==> src/rtl/mem_port.sv <==
// mem_port: data-memory access stage.
// Takes the RAM address held in AR and runs byte reads and writes to data RAM
// over a req/ack handshake. The block is selected on the internal bus by
// MEM_CODE, and it stalls the core through busy while a RAM transaction is
// pending. Writes are posted, so only a following memory access waits on them.
module mem_port #(
  parameter int unsigned DATA_WIDTH = 8,
  parameter int unsigned ADDR_WIDTH = 16,
  parameter logic [3:0]  MEM_CODE   = 4'h5
) (
  input  logic                  clk,
  input  logic                  rst,
  input  logic [7:0]            addr_bus,
  input  logic [DATA_WIDTH-1:0] data_bus_in,
  output logic [DATA_WIDTH-1:0] data_bus_out,
  input  logic [ADDR_WIDTH-1:0] ram_addr,
  output logic                  mem_req,
  output logic                  mem_we,
  output logic [ADDR_WIDTH-1:0] mem_addr,
  output logic [DATA_WIDTH-1:0] mem_wdata,
  input  logic [DATA_WIDTH-1:0] mem_rdata,
  input  logic                  mem_ack,
  output logic                  busy,
  output logic                  err
);

  typedef enum logic [1:0] {
    IDLE,
    WR_REQ,
    RD_REQ,
    RD_DONE
  } state_t;

  state_t                state, state_nxt;
  logic                  req_nxt, we_nxt, err_nxt;
  logic [ADDR_WIDTH-1:0] addr_nxt;
  logic [DATA_WIDTH-1:0] wdata_nxt;
  logic [DATA_WIDTH-1:0] rd_buf, rd_buf_nxt;
  logic                  dst_hit, src_hit;

  assign dst_hit = (addr_bus[3:0] == MEM_CODE);
  assign src_hit = (addr_bus[7:4] == MEM_CODE);

  // State and registered RAM-side outputs; reset overrides any pending transaction.
  always_ff @(posedge clk) begin
    if (rst) begin
      state     <= IDLE;
      mem_req   <= 1'b0;
      mem_we    <= 1'b0;
      mem_addr  <= '0;
      mem_wdata <= '0;
      rd_buf    <= '0;
      err       <= 1'b0;
    end else begin
      state     <= state_nxt;
      mem_req   <= req_nxt;
      mem_we    <= we_nxt;
      mem_addr  <= addr_nxt;
      mem_wdata <= wdata_nxt;
      rd_buf    <= rd_buf_nxt;
      err       <= err_nxt;
    end
  end

  // Next-state, next registered values and the combinational stall.
  always_comb begin
    state_nxt  = state;
    req_nxt    = mem_req;
    we_nxt     = mem_we;
    addr_nxt   = mem_addr;
    wdata_nxt  = mem_wdata;
    rd_buf_nxt = rd_buf;
    err_nxt    = err;
    busy       = 1'b0;

    case (state)
      IDLE: begin
        if (src_hit) begin
          // A read takes priority; a simultaneous write request is dropped and flagged.
          addr_nxt  = ram_addr;
          we_nxt    = 1'b0;
          req_nxt   = 1'b1;
          state_nxt = RD_REQ;
          busy      = 1'b1;
          if (dst_hit) begin
            err_nxt = 1'b1;
          end
        end else if (dst_hit) begin
          addr_nxt  = ram_addr;
          wdata_nxt = data_bus_in;
          we_nxt    = 1'b1;
          req_nxt   = 1'b1;
          state_nxt = WR_REQ;
        end
      end
      WR_REQ: begin
        busy = src_hit | dst_hit;
        if (mem_ack) begin
          req_nxt   = 1'b0;
          state_nxt = IDLE;
        end
      end
      RD_REQ: begin
        busy = 1'b1;
        if (mem_ack) begin
          rd_buf_nxt = mem_rdata;
          req_nxt    = 1'b0;
          state_nxt  = RD_DONE;
        end
      end
      RD_DONE: begin
        state_nxt = IDLE;
      end
      default: begin
        state_nxt = IDLE;
      end
    endcase
  end

  assign data_bus_out = (state == RD_DONE && src_hit) ? rd_buf : '0;

endmodule
==> config.mk <==
export PLATFORM = ihp-sg13g2
export DESIGN_NAME = mem_port
export DESIGN_NICKNAME = d
export VERILOG_FILES = /design/src/rtl/mem_port.sv
export SDC_FILE = /design/constraint.sdc
export NUM_CORES = 1
export LEC_CHECK = 0
export ABC_CLOCK_PERIOD_IN_PS = 1100
export BUFFER_PORTS_ARGS = -buffer_cell sg13g2_buf_2
export CAP_MARGIN = 40
export CORE_MARGIN = 22
export CORE_UTILIZATION = 37
export CTS_CLUSTER_DIAMETER = 80
export DETAILED_ROUTE_END_ITERATION = 12
export PLACE_DENSITY = 0.72
export SLEW_MARGIN = 20
export SYNTH_ARGS = -nofsm -noshare
export SYNTH_HDL_FRONTEND = slang
export SYNTH_SLANG_ARGS = --single-unit
==> constraint.sdc <==
create_clock -name clk -period 1.1 [get_ports clk]
set_input_delay 0.22 -clock clk [delete_from_list [all_inputs] [get_ports clk]]
set_output_delay 0.22 -clock clk [all_outputs]
set_load 0.005 [all_outputs]
==> results of run 1 <==
## worst max-delay path, stage by stage
cell and delay [ns]:
sg13g2_buf_8 0.06, sg13g2_nor2_2 0.06, sg13g2_and3_2 0.15, sg13g2_and3_2 0.19, sg13g2_and2_1 0.11, sg13g2_buf_2 0.07
## cell usage after synthesis
cell type        instances  area [µm²]
sg13g2_nor3_1            2        18.1
sg13g2_nand2_1          16         116
sg13g2_a21oi_2           1        14.5
sg13g2_mux2_1           17         308
sg13g2_tiehi             1        7.26
sg13g2_nand3_1           2        18.1
sg13g2_and2_1            8        72.6
sg13g2_or2_1             3        27.2
sg13g2_xnor2_1           1        14.5
sg13g2_buf_2             1        9.07
sg13g2_o21ai_1          11        99.8
sg13g2_nor2_1            3        21.8
sg13g2_dfrbpq_1         37        1810
sg13g2_a221oi_1          1        14.5
sg13g2_nand2b_1          1        9.07
sg13g2_buf_1            12        87.1
sg13g2_nor2_2            2        21.8
sg13g2_buf_8             1        23.6
sg13g2_a21oi_1          20         181
sg13g2_and3_2            2        25.4
sg13g2_nand4_1           9        98.0
sg13g2_inv_1             3        16.3
sg13g2_and3_1            1        12.7
sg13g2_nor2b_1          32         290
## timing repair
action                                  CTS  global route
resized for setup                         2             3
setup buffers                             0             0
endpoints found under the setup margin    9            10
pin swaps                                 3             9
## flip-flops by register name (all words and copies together), names as in the netlist
signal     flops
rd_buf         8
mem_wdata      8
mem_req        1
mem_addr      16
state          2
err            1
mem_we         1
## area by class of cell
class | instances | area, µm² | area share
inverter | 3 | 16.3 | 0.00358
multi-input combinational | 132 | 1360 | 0.299
clock buffer | 9 | 131 | 0.0286
timing repair buffer | 104 | 949 | 0.208
sequential | 37 | 1820 | 0.398
clock inverter | 3 | 16.3 | 0.00358
tie | 37 | 269 | 0.0589
## kinds of logic (layout without fill, tap and decap cells)
family / after synthesis / in the layout / synth area share
xor gates and xnor gates: 1 / 1 / 0.00437
AOI/OAI and AO/OA: 33 / 33 / 0.0934
muxes: 17 / 17 / 0.0929
buffers and inverters: 17 / 119 / 0.0410
and+or+nand+nor: 81 / 81 / 0.220
DFF: 37 / 37 / 0.546
other: 1 / 37 / 0.00219
## placed cells by master (no fill, tap or decap)
cell,count
sg13g2_a21oi_1,20
sg13g2_and2_1,8
sg13g2_a21oi_2,1
sg13g2_mux2_1,17
sg13g2_buf_1,21
sg13g2_nor2_2,2
sg13g2_tiehi,37
sg13g2_nor2_1,3
sg13g2_nand2b_1,1
sg13g2_buf_8,3
sg13g2_nand2_1,16
sg13g2_a221oi_1,1
sg13g2_buf_2,80
sg13g2_or2_1,3
sg13g2_and3_2,3
sg13g2_buf_4,9
sg13g2_nor3_1,2
sg13g2_o21ai_1,11
sg13g2_dfrbpq_1,35
sg13g2_nand3_1,2
sg13g2_xnor2_1,1
sg13g2_dfrbpq_2,2
sg13g2_inv_1,6
sg13g2_nand4_1,9
sg13g2_nor2b_1,32
## through the flow
stage	std cells	setup slack (ns)
final	325	0.0101
after global routing	325	-0.0348
after CTS	325	0.00793
after detailed placement	313	-0.0624
after global placement	313	-0.0519
after floorplan	223	0.113
## worst max-delay path by stage
stage	cells past startpoint	start	to	slack [ns]
CTS	6	addr_bus[7]	data_bus_out[4]	0.008
floorplan	5	addr_bus[7]	data_bus_out[0]	0.11
global route	6	addr_bus[5]	data_bus_out[7]	-0.03
detailed placement	6	addr_bus[7]	data_bus_out[4]	-0.06
finish	6	addr_bus[5]	data_bus_out[4]	0.01
global placement	6	addr_bus[7]	data_bus_out[7]	-0.05
## metal layers
| layer | vias up | global-route usage |
|---|---|---|
| Metal5 | - | 0 |
| Metal4 | 0 | 0 |
| Metal1 | 899 | - |
| Metal2 | 654 | 0.137 |
| Metal3 | 29 | 0.0836 |
## power by group through the flow
stage	combinational, mW	clock [mW]	sequential (mW)
2_1_floorplan	0.119	0	1.90
3_3_place_gp	0.227	0	1.90
3_5_place_dp	0.231	0	1.90
4_1_cts	0.232	0.634	1.88
5_1_grt	0.259	0.672	1.88
6_report	0.234	0.605	1.88
==> impl_table.tex, run 1 <==
\begin{tabular}{lr}
\hline
Metric & Value \\
\hline
\multicolumn{2}{l}{\textbf{Timing}} \\
Hold Fails Final Rpt & 0 \\
Number of pins exceeding their max-slew limit in the final report & 0 \\
Number of setup violations in the final report & 0 \\
Max Fclk & a little over 0.9 GHz \\
Worst-case clock skew & approximately 0.0021 ns \\
Number of max-fanout violations in the final report & 0 \\
Share of the clock period used by the worst path & 0.991 \\
Slew of the pin with the lowest slew margin & 0.179 ns \\
Hold Worst Slack & 0.172 ns \\
Total negative setup slack & 0 ns \\
Remaining max-slew budget at the tightest pin & 0.929 \\
Unrepaired setup endpoints after global routing & yes \\
Post-layout min period & $\sim$1.1 ns \\
\multicolumn{2}{l}{\textbf{GRT}} \\
Number of global-route vias before repair & $\sim$1700 \\
Largest net degree at the start of global routing & 9 \\
Remaining global-route overflow & 0 \\
Global routing usage summed across all routing layers & 0.0534 \\
Number of antenna violations at the first check in global routing & 0 \\
First-pass GRT wire length & 11.1 mm \\
\multicolumn{2}{l}{\textbf{Critical path}} \\
Critical Path AT & around 0.87 ns \\
FF-to-FF path depth & 5 \\
Reg2Reg Setup Slack & 0.09 ns \\
Worst Path Required & 0.88 ns \\
Critical setup path kind & input pin to output port \\
CP Launch Type & input pin \\
Maximum fanout encountered on the critical timing path & 8 \\
CP Capture Type & output port \\
Capturing point of the worst reg2reg path & mem\_wdata[3] \\
Reg-to-reg critical path startpoint & state[1] \\
\multicolumn{2}{l}{\textbf{Pwr}} \\
Clk pwr share & 0.222 \\
Cell-internal power & 2.31 mW \\
Power Density & just under 600 nW/µm² \\
Power share of the combinational group & 0.086 \\
Switch Pwr & approximately 0.41 mW \\
Sum of internal, switching and leakage power & 2.72 mW \\
Worst ir drop on vdd & $\sim$0.010 V \\
Fraction of power spent switching nets & 0.152 \\
Seq pwr share & 0.692 \\
Leakage & roughly 270 nW \\
\multicolumn{2}{l}{\textbf{Yosys}} \\
Portion of the post-synthesis area used by sequential elements & 0.546 \\
Number of warnings reported in the yosys synthesis log & 1 \\
Avg Cell Area, Syn & 17.8 µm² \\
Number of storage elements in the synthesis netlist & 37 \\
Netlist cell types & 24 \\
Count of mapped cells out of synthesis & around 190 \\
Cell area after synthesis & around 3300 µm² \\
\multicolumn{2}{l}{\textbf{Floorplanning}} \\
Chip height & between 100 and 150 µm \\
Boundary pin count & a little under 80 \\
Std-Cell Core Area & $\sim$8600 µm² \\
Chip width & roughly 140 µm \\
Initial cell density of the core & 0.387 \\
Overall die area & 19200 µm² \\
Cell Rows & 24 \\
Well-Tap Cells & 0 \\
\multicolumn{2}{l}{\textbf{Clocking}} \\
Clk root buf & sg13g2\_buf\_4 \\
TritonCTS clock tree & done \\
Clock slew at reported path FFs & roughly 0.040 ns \\
Clock Sink Count & 37 \\
Count of hold buffers inserted by post-cts repair & 0 \\
Inserted Clock Buffers & 9 \\
CTS H-Tree Depth & 3 \\
Latest clock arrival within the worst-skew pair & between 0.2 and 0.25 ns \\
Buffer depth of the longest clock path & 2 \\
\multicolumn{2}{l}{\textbf{Hold path}} \\
WHS Path Cells & 3 \\
Min-Delay Path Class & input pin to flop \\
Hold Path Origin & mem\_rdata[2] \\
Worst min-delay path endpoint & rd\_buf[2] \\
\multicolumn{2}{l}{\textbf{Place}} \\
Cell area after placement & roughly 4400 µm² \\
Hpwl dp & 6.12 mm \\
Gp weighted congestion & $\sim$0.53 \\
Count of buffers inserted at the top-level ports & $\sim$80 \\
\multicolumn{2}{l}{\textbf{Finish}} \\
Final Cell Area & between 4000 and 5000 µm² \\
Ratio of cells with drive above 1 in the final layout & 0.308 \\
Area growth from synthesis to final layout & 37.4\% \\
Final cell utilization of the core & 0.532 \\
Final-stage net count & around 370 \\
Final antenna diode count & 0 \\
Layout fillers & 520 \\
\multicolumn{2}{l}{\textbf{Routing}} \\
First-iteration detailed-routing DRC count & 76 \\
DRC errors left & 0 \\
Routed vias & approximately 1600 \\
Post-detailed-route via-to-cell ratio & $\sim$4.9 \\
Routed wl Metal4 & approximately 130 µm \\
Metal2 wire length & between 4 and 5 mm \\
Detail Route Metal3 WL & 3.20 mm \\
Post-Route WL & about 7.4 mm \\
Top layer used by detailed routing & Metal4 \\
Iteration count of the initial detailed-routing pass & 4 \\
Post-route ant nets & 0 \\
Per-cell routed wire length & about 23 µm \\
\multicolumn{2}{l}{\textbf{Run}} \\
Max-capacitance violation count & 0 \\
\multicolumn{2}{l}{\textbf{Run status}} \\
Outcome & finished clean \\
\hline
\end{tabular}
(Power assumes the default switching activity.)
==> run 2: changes to the inputs <==
CORE_UTILIZATION = 45   (was 37)
PLACE_DENSITY = 0.84   (was 0.72)
==> run 2 against run 1 <==
Against the previous run:
- critical path depth unchanged
- clock-buffer cell count unchanged
- clock skew up 0.0028 ns
- hold slack worse by 0.00097 ns
- final cell count down 0.62%
- wire length down 6.0%
- combinational power down 2%
- sequential share of layout area about the same
- global-route usage up 0.48 points
==> impl_table.tex, run 2 (synthesis gave the netlist of run 1 again) <==
\begin{tabular}{lr}
\hline
Metric & Value \\
\hline
\multicolumn{2}{l}{\textbf{Run status}} \\
Outcome & finished clean (unchanged) \\
\multicolumn{2}{l}{\textbf{Hold path}} \\
Worst min-delay path endpoint & rd\_buf[0] (was rd\_buf[2]) \\
WHS Path Cells & 3 (unchanged) \\
Hold Path Origin & mem\_rdata[0] (was mem\_rdata[2]) \\
Min-Delay Path Class & input pin to flop (unchanged) \\
\multicolumn{2}{l}{\textbf{Timing}} \\
Slew of the pin with the lowest slew margin & 0.168 ns (was 0.179 ns) \\
Share of the clock period used by the worst path & 0.979 (was 0.991) \\
Remaining max-slew budget at the tightest pin & 0.933 (was 0.929) \\
Number of max-fanout violations in the final report & 0 (unchanged) \\
Worst-case clock skew & 0.00485 ns (was 0.00209 ns) \\
Post-layout min period & 1.08 ns (was 1.09 ns) \\
Unrepaired setup endpoints after global routing & yes (unchanged) \\
Total negative setup slack & 0 ns (unchanged) \\
Max Fclk & 0.929 GHz (was 0.918 GHz) \\
Number of setup violations in the final report & 0 (unchanged) \\
Minimum setup slack in the final design & 0.0233 ns (was 0.0101 ns) \\
Number of pins exceeding their max-slew limit in the final report & 0 (unchanged) \\
Hold Fails Final Rpt & 0 (unchanged) \\
\multicolumn{2}{l}{\textbf{Critical path}} \\
Largest stage delay on the critical path & 0.20 ns (was 0.19 ns) \\
Capturing point of the worst reg2reg path & err (was mem\_wdata[3]) \\
Reg2Reg Setup Slack & 0.10 ns (was 0.09 ns) \\
Crit path depth & 6 (unchanged) \\
Worst path most repeated cell & sg13g2\_and3\_2 (unchanged) \\
Gate family responsible for the most delay along the worst path & simple AND/OR/NAND/NOR gates (unchanged) \\
Critical setup path kind & input pin to output port (unchanged) \\
Worst Path Required & 0.88 ns (about the same) \\
CP Launch Point & addr\_bus[5] (unchanged) \\
Reg-to-reg critical path startpoint & state[1] (unchanged) \\
CP Capture Type & output port (unchanged) \\
FF-to-FF path depth & 5 (unchanged) \\
Number of buffer and inverter instances along the worst setup path & 2 (unchanged) \\
Maximum fanout encountered on the critical timing path & 8 (unchanged) \\
Critical Path AT & 0.86 ns (was 0.87 ns) \\
Crit-path cells & buf\_16, nor2\_2, and3\_2, and3\_2, and2\_1, buf\_2 (was buf\_8, nor2\_2, and3\_2, and3\_2, and2\_1, buf\_2) \\
CP Launch Type & input pin (unchanged) \\
CP max-delay cell & sg13g2\_and3\_2 (unchanged) \\
\multicolumn{2}{l}{\textbf{Floorplanning}} \\
Boundary pin count & 79 (unchanged) \\
Cell Rows & 22 (was 24) \\
Chip width & 130 µm (was 139 µm) \\
Chip height & 130 µm (was 139 µm) \\
Std-Cell Core Area & 7110 µm² (was 8580 µm²) \\
Overall die area & 16900 µm² (was 19200 µm²) \\
Well-Tap Cells & 0 (unchanged) \\
Initial cell density of the core & 0.467 (was 0.387) \\
\multicolumn{2}{l}{\textbf{Clocking}} \\
Clk root buf & sg13g2\_buf\_4 (unchanged) \\
Inserted Clock Buffers & 9 (unchanged) \\
CTS H-Tree Depth & 3 (unchanged) \\
TritonCTS clock tree & done (unchanged) \\
Count of hold buffers inserted by post-cts repair & 0 (unchanged) \\
Latest clock arrival within the worst-skew pair & 0.22 ns (about the same) \\
Buffer depth of the longest clock path & 2 (unchanged) \\
Clock slew at reported path FFs & 0.04 ns (about the same) \\
Clock Sink Count & 37 (unchanged) \\
\multicolumn{2}{l}{\textbf{Place}} \\
Gp weighted congestion & 0.542 (was 0.530) \\
Count of buffers inserted at the top-level ports & 78 (unchanged) \\
Number of placed instances, taps included & 311 (was 313) \\
Cell area after placement & 4370 µm² (was 4390 µm²) \\
Hpwl dp & 5.77 mm (was 6.12 mm) \\
Post-place setup slack & -0.0463 ns (was -0.0624 ns) \\
\multicolumn{2}{l}{\textbf{GRT}} \\
Global-route Metal2 utilization & 0.145 (was 0.137) \\
Remaining global-route overflow & 0 (unchanged) \\
Metal3 Track Usage GR & 0.0935 (was 0.0836) \\
Global route hottest layer & Metal2 (unchanged) \\
Global routing usage summed across all routing layers & 0.0582 (was 0.0534) \\
Number of antenna violations at the first check in global routing & 0 (unchanged) \\
First-pass GRT wire length & 10.8 mm (was 11.1 mm) \\
Number of global-route vias before repair & 1737 (was 1652) \\
Largest net degree at the start of global routing & 9 (unchanged) \\
GR Util Metal4 & 0.00109 (was 0) \\
\multicolumn{2}{l}{\textbf{Finish}} \\
Largest registers ranked by flip-flop count & mem\_addr (16), mem\_wdata (8), rd\_buf (8) (unchanged) \\
Final cell utilization of the core & 0.641 (was 0.532) \\
Number of cells in the finished layout apart from fillers & 323 (was 325) \\
Commonest non-fill, non-tap cell in the layout & sg13g2\_buf\_2 (unchanged) \\
Max reg flops & 16 (unchanged) \\
Register with the highest flop count & mem\_addr (unchanged) \\
Final antenna diode count & 0 (unchanged) \\
Leading cell types in the layout, fill and taps excluded & sg13g2\_buf\_2, sg13g2\_tiehi, sg13g2\_dfrbpq\_1 (unchanged) \\
Storage element area & 1820 µm² (unchanged) \\
Area growth from synthesis to final layout & 37.3\% (was 37.4\%) \\
Layout fillers & 378 (was 520) \\
Final-stage net count & 365 (was 367) \\
Final Cell Area & 4560 µm² (about the same) \\
Area of the multi-input gates & 1360 µm² (unchanged) \\
Ratio of cells with drive above 1 in the final layout & 0.307 (was 0.308) \\
\multicolumn{2}{l}{\textbf{Routing}} \\
Post-route ant nets & 0 (unchanged) \\
Iteration count of the initial detailed-routing pass & 4 (unchanged) \\
DRC errors left & 0 (unchanged) \\
First-iteration detailed-routing DRC count & 79 (was 76) \\
Post-Route WL & 6.98 mm (was 7.43 mm) \\
Routed vias & 1599 (was 1582) \\
Post-detailed-route via-to-cell ratio & 4.95 (was 4.87) \\
Per-cell routed wire length & 21.6 µm (was 22.9 µm) \\
\multicolumn{2}{l}{\textbf{Pwr}} \\
Worst ir drop on vdd & 0.00557 V (was 0.0104 V) \\
Power Density & 596 nW/µm² (about the same) \\
Leakage & 184 nW (was 272 nW) \\
\multicolumn{2}{l}{\textbf{Run}} \\
Max-capacitance violation count & 0 (unchanged) \\
\hline
\end{tabular}
run 2: final cells by class:
cell class              instances  area share
flip-flops and latches         37       0.398
multi-input cells             132       0.299
repair buffers                102       0.207
tie cells                      37      0.0589
clock buffers                   9      0.0287
clock inverters                 3     0.00358
inverters                       3     0.00358
run 2: where the power goes:
group | internal [mW] | switching, mW
clock | 0.308 | 0.298
sequential | 1.87 | 0.0145
combinational | 0.129 | 0.0998
run 2: worst max-delay path by stage:
stage                           end
floorplan           data_bus_out[0]
global placement    data_bus_out[3]
detailed placement  data_bus_out[4]
CTS                 data_bus_out[4]
global route        data_bus_out[5]
finish              data_bus_out[6]
run 2: metrics by stage:
stage	power, mW	hold WS [ns]
3_3_place_gp	2.12	0.285
6_report	2.72	0.171
5_1_grt	2.80	0.157
4_1_cts	2.73	0.162
3_5_place_dp	2.13	0.292
2_1_floorplan	2.02	0.277
run 2: repair_timing:
action	4_1_cts	5_1_grt
pin swaps	1	10
endpoints found under the setup margin	8	9
gates resized for setup	3	2
gates cloned	0	0
setup buffers	0	0
run 2: worst register-to-register path, stage by stage (launching register included):
cell and delay (ns):
sg13g2_dfrbpq_2 0.22, sg13g2_nor2_1 0.13, sg13g2_nand4_1 0.17, sg13g2_buf_1 0.16, sg13g2_or2_1 0.13, sg13g2_a21oi_1 0.07
run 2: per-layer routing:
| layer | vias up | wire [µm] |
|---|---|---|
| Metal4 | 0 | 92 |
| Metal5 | - | 0 |
| Metal2 | 693 | 3700 |
| Metal3 | 11 | 3180 |
| Metal1 | 895 | - |
==> run 3: changes to the inputs <==
GPL_TIMING_DRIVEN = 0   (was default)
==> run 3 against run 2 <==
Against the previous run:
- the run now ends with negative setup slack unresolved
- wire length increased by 8.6%
- critical endpoint unchanged
- sequential cell count unchanged
- design area increased by 0.80%
- final cell count increased by 0.93%
- combinational power increased by 3%
- first-iteration DRC count increased by 7.6%
==> impl_table.tex, run 3 (synthesis gave the netlist of run 1 again) <==
\begin{tabular}{lr}
\hline
Metric & Value \\
\hline
\multicolumn{2}{l}{\textbf{Critical path}} \\
Crit-path cells & buf\_16, nor2\_2, and3\_2, and3\_2, and2\_1, buf\_2 (unchanged) \\
CP Launch Type & input pin (unchanged) \\
Largest stage delay on the critical path & 0.20 ns (about the same) \\
Worst path most repeated cell & sg13g2\_and3\_2 (unchanged) \\
Critical Path AT & 0.88 ns (was 0.86 ns) \\
Maximum fanout encountered on the critical timing path & 8 (unchanged) \\
Critical setup path kind & input pin to output port (unchanged) \\
CP Capture Type & output port (unchanged) \\
Worst Path Required & 0.88 ns (about the same) \\
CP max-delay cell & sg13g2\_and3\_2 (unchanged) \\
\multicolumn{2}{l}{\textbf{Routing}} \\
Iteration count of the initial detailed-routing pass & 4 (unchanged) \\
DRC errors left & 0 (unchanged) \\
Detail Route Metal3 WL & 3.33 mm (was 3.18 mm) \\
Post-Route WL & 7.58 mm (was 6.98 mm) \\
First-iteration detailed-routing DRC count & 85 (was 79) \\
Post-route ant nets & 0 (unchanged) \\
Routed wl Metal4 & 253 µm (was 92 µm) \\
Post-detailed-route via-to-cell ratio & 4.97 (was 4.95) \\
Per-cell routed wire length & 23.2 µm (was 21.6 µm) \\
Metal2 wire length & 3.99 mm (was 3.70 mm) \\
Routed vias & 1621 (was 1599) \\
\multicolumn{2}{l}{\textbf{Clocking}} \\
Latest clock arrival within the worst-skew pair & 0.22 ns (about the same) \\
Inserted Clock Buffers & 9 (unchanged) \\
Clk root buf & sg13g2\_buf\_4 (unchanged) \\
Clock Sink Count & 37 (unchanged) \\
CTS H-Tree Depth & 3 (unchanged) \\
TritonCTS clock tree & done (unchanged) \\
Buffer depth of the longest clock path & 2 (unchanged) \\
Clock slew at reported path FFs & 0.04 ns (about the same) \\
Count of hold buffers inserted by post-cts repair & 0 (unchanged) \\
\multicolumn{2}{l}{\textbf{Finish}} \\
Largest registers ranked by flip-flop count & mem\_addr (16), mem\_wdata (8), rd\_buf (8) (unchanged) \\
Area growth from synthesis to final layout & 38.4\% (was 37.3\%) \\
Final cell utilization of the core & 0.647 (was 0.641) \\
Commonest non-fill, non-tap cell in the layout & sg13g2\_buf\_2 (unchanged) \\
Register with the highest flop count & mem\_addr (unchanged) \\
Final antenna diode count & 0 (unchanged) \\
Leading cell types in the layout, fill and taps excluded & sg13g2\_buf\_2, sg13g2\_tiehi, sg13g2\_dfrbpq\_1 (unchanged) \\
Layout fillers & 379 (was 378) \\
Ratio of cells with drive above 1 in the final layout & 0.307 (about the same) \\
Max reg flops & 16 (unchanged) \\
Final-stage net count & 368 (was 365) \\
\multicolumn{2}{l}{\textbf{Floorplanning}} \\
Cell Rows & 22 (unchanged) \\
Well-Tap Cells & 0 (unchanged) \\
Chip height & 130 µm (unchanged) \\
Chip width & 130 µm (unchanged) \\
Boundary pin count & 79 (unchanged) \\
Overall die area & 16900 µm² (unchanged) \\
Std-Cell Core Area & 7110 µm² (unchanged) \\
Initial cell density of the core & 0.467 (unchanged) \\
\multicolumn{2}{l}{\textbf{GRT}} \\
Number of global-route vias before repair & 1775 (was 1737) \\
Global route hottest layer & Metal2 (unchanged) \\
GR Util Metal4 & 0.00435 (was 0.00109) \\
Metal3 Track Usage GR & 0.0982 (was 0.0935) \\
Largest net degree at the start of global routing & 9 (unchanged) \\
Global-route Metal2 utilization & 0.164 (was 0.145) \\
Global routing usage summed across all routing layers & 0.0643 (was 0.0582) \\
Number of antenna violations at the first check in global routing & 0 (unchanged) \\
Remaining global-route overflow & 0 (unchanged) \\
First-pass GRT wire length & 11.8 mm (was 10.8 mm) \\
\multicolumn{2}{l}{\textbf{Hold path}} \\
Min-Delay Path Class & input pin to flop (unchanged) \\
\multicolumn{2}{l}{\textbf{Timing}} \\
Share of the clock period used by the worst path & 1.00 (was 0.979) \\
Number of setup violations in the final report & 1 (was 0) \\
Number of pins exceeding their max-slew limit in the final report & 0 (unchanged) \\
Worst-case clock skew & 0.00252 ns (was 0.00485 ns) \\
Hold Fails Final Rpt & 0 (unchanged) \\
Unrepaired setup endpoints after global routing & yes (unchanged) \\
Minimum setup slack in the final design & -0.000153 ns (was 0.0233 ns) \\
Post-layout min period & 1.10 ns (was 1.08 ns) \\
Remaining max-slew budget at the tightest pin & 0.867 (was 0.933) \\
Max Fclk & 0.909 GHz (was 0.929 GHz) \\
Slew of the pin with the lowest slew margin & 0.332 ns (was 0.168 ns) \\
Number of max-fanout violations in the final report & 0 (unchanged) \\
\multicolumn{2}{l}{\textbf{Place}} \\
Gp weighted congestion & 0.541 (was 0.542) \\
Count of buffers inserted at the top-level ports & 77 (was 78) \\
Hpwl dp & 6.12 mm (was 5.77 mm) \\
\multicolumn{2}{l}{\textbf{Pwr}} \\
Leakage & 182 nW (was 184 nW) \\
Power Density & 594 nW/µm² (was 596 nW/µm²) \\
Power share of the combinational group & 0.087 (was 0.084) \\
Switch Pwr & 0.424 mW (was 0.412 mW) \\
Seq pwr share & 0.689 (was 0.693) \\
Clk pwr share & 0.224 (was 0.223) \\
Cell-internal power & 2.31 mW (was 2.30 mW) \\
Sum of internal, switching and leakage power & 2.73 mW (was 2.72 mW) \\
Fraction of power spent switching nets & 0.155 (was 0.152) \\
Worst ir drop on vdd & 0.00299 V (was 0.00557 V) \\
\multicolumn{2}{l}{\textbf{Run}} \\
Max-capacitance violation count & 0 (unchanged) \\
\multicolumn{2}{l}{\textbf{Run status}} \\
Violated checks & negative setup slack \\
Outcome & finished with violations (was finished clean) \\
\hline
\end{tabular}
## run 3: changes by cell type in the layout (fill, tap and decap cells not counted)
cell / previous run / this run
sg13g2_buf_1: 20 / 23
sg13g2_a21oi_1: 20 / 19
sg13g2_a21oi_2: 1 / 2
sg13g2_buf_4: 10 / 9
sg13g2_buf_8: 1 / 2
## run 3: per-layer routing
metal,up-vias,part of all wire
Metal1,904,-
Metal2,687,0.53
Metal3,30,0.44
Metal4,0,0.033
Metal5,-,0
## run 3: path summary, 6_finish.rpt
path                start         endpoint  slack [ns]  cells past startpoint
max           addr_bus[5]  data_bus_out[6]     -0.0002                      6
min          mem_rdata[0]        rd_buf[0]        0.16                      3
max reg2reg      state[1]     mem_wdata[3]        0.09                      6
min reg2reg     rd_buf[4]        rd_buf[4]        0.30                      2
## run 3: worst max-delay path: cells and delay by family
family,cells,cell delay (ns)
buffers and inverters,2,0.14
and+or+nand+nor,4,0.52
## run 3: power groups by stage
stage | clock network [mW] | logic (mW) | registers [mW]
CTS | 0.629 | 0.241 | 1.88
global placement | 0 | 0.214 | 1.90
floorplan | 0 | 0.119 | 1.90
finish | 0.611 | 0.237 | 1.88
detailed placement | 0 | 0.226 | 1.90
global route | 0.686 | 0.262 | 1.88
## run 3: cell type report
| class | instances | area, µm² | share of cell area |
|---|---|---|---|
| plain buffers | 13 | 129 | 0.0280 |
| clock buffers | 9 | 131 | 0.0284 |
| clock inverters | 3 | 16.3 | 0.00355 |
| inverters | 3 | 16.3 | 0.00355 |
| multi-input cells | 132 | 1370 | 0.298 |
| flip-flops and latches | 37 | 1820 | 0.395 |
| tie cells | 37 | 269 | 0.0585 |
| repair buffers | 92 | 847 | 0.184 |
## run 3: what timing repair did
| item | 4_1_cts | 5_1_grt |
|---|---|---|
| endpoints found under the setup margin | 17 | 24 |
| pin swaps | 11 | 1 |
| setup buffers | 5 | 0 |
| resized for setup | 12 | 2 |
| endpoints found under the hold margin | 0 | 0 |
## run 3: through the flow
stage / setup slack, ns / hold slack, ns / area (µm²) / cells / TNS (ns)
after floorplan: 0.113 / 0.277 / 3580 / 223 / 0
after global placement: -0.126 / 0.280 / 4280 / 300 / -1.55
after detailed placement: -0.301 / 0.287 / 4360 / 311 / -3.93
after CTS: -0.0105 / 0.152 / 4640 / 327 / -0.0816
after global routing: -0.0627 / 0.144 / 4590 / 326 / -0.452
final: -0.000153 / 0.162 / 4590 / 326 / -0.000153
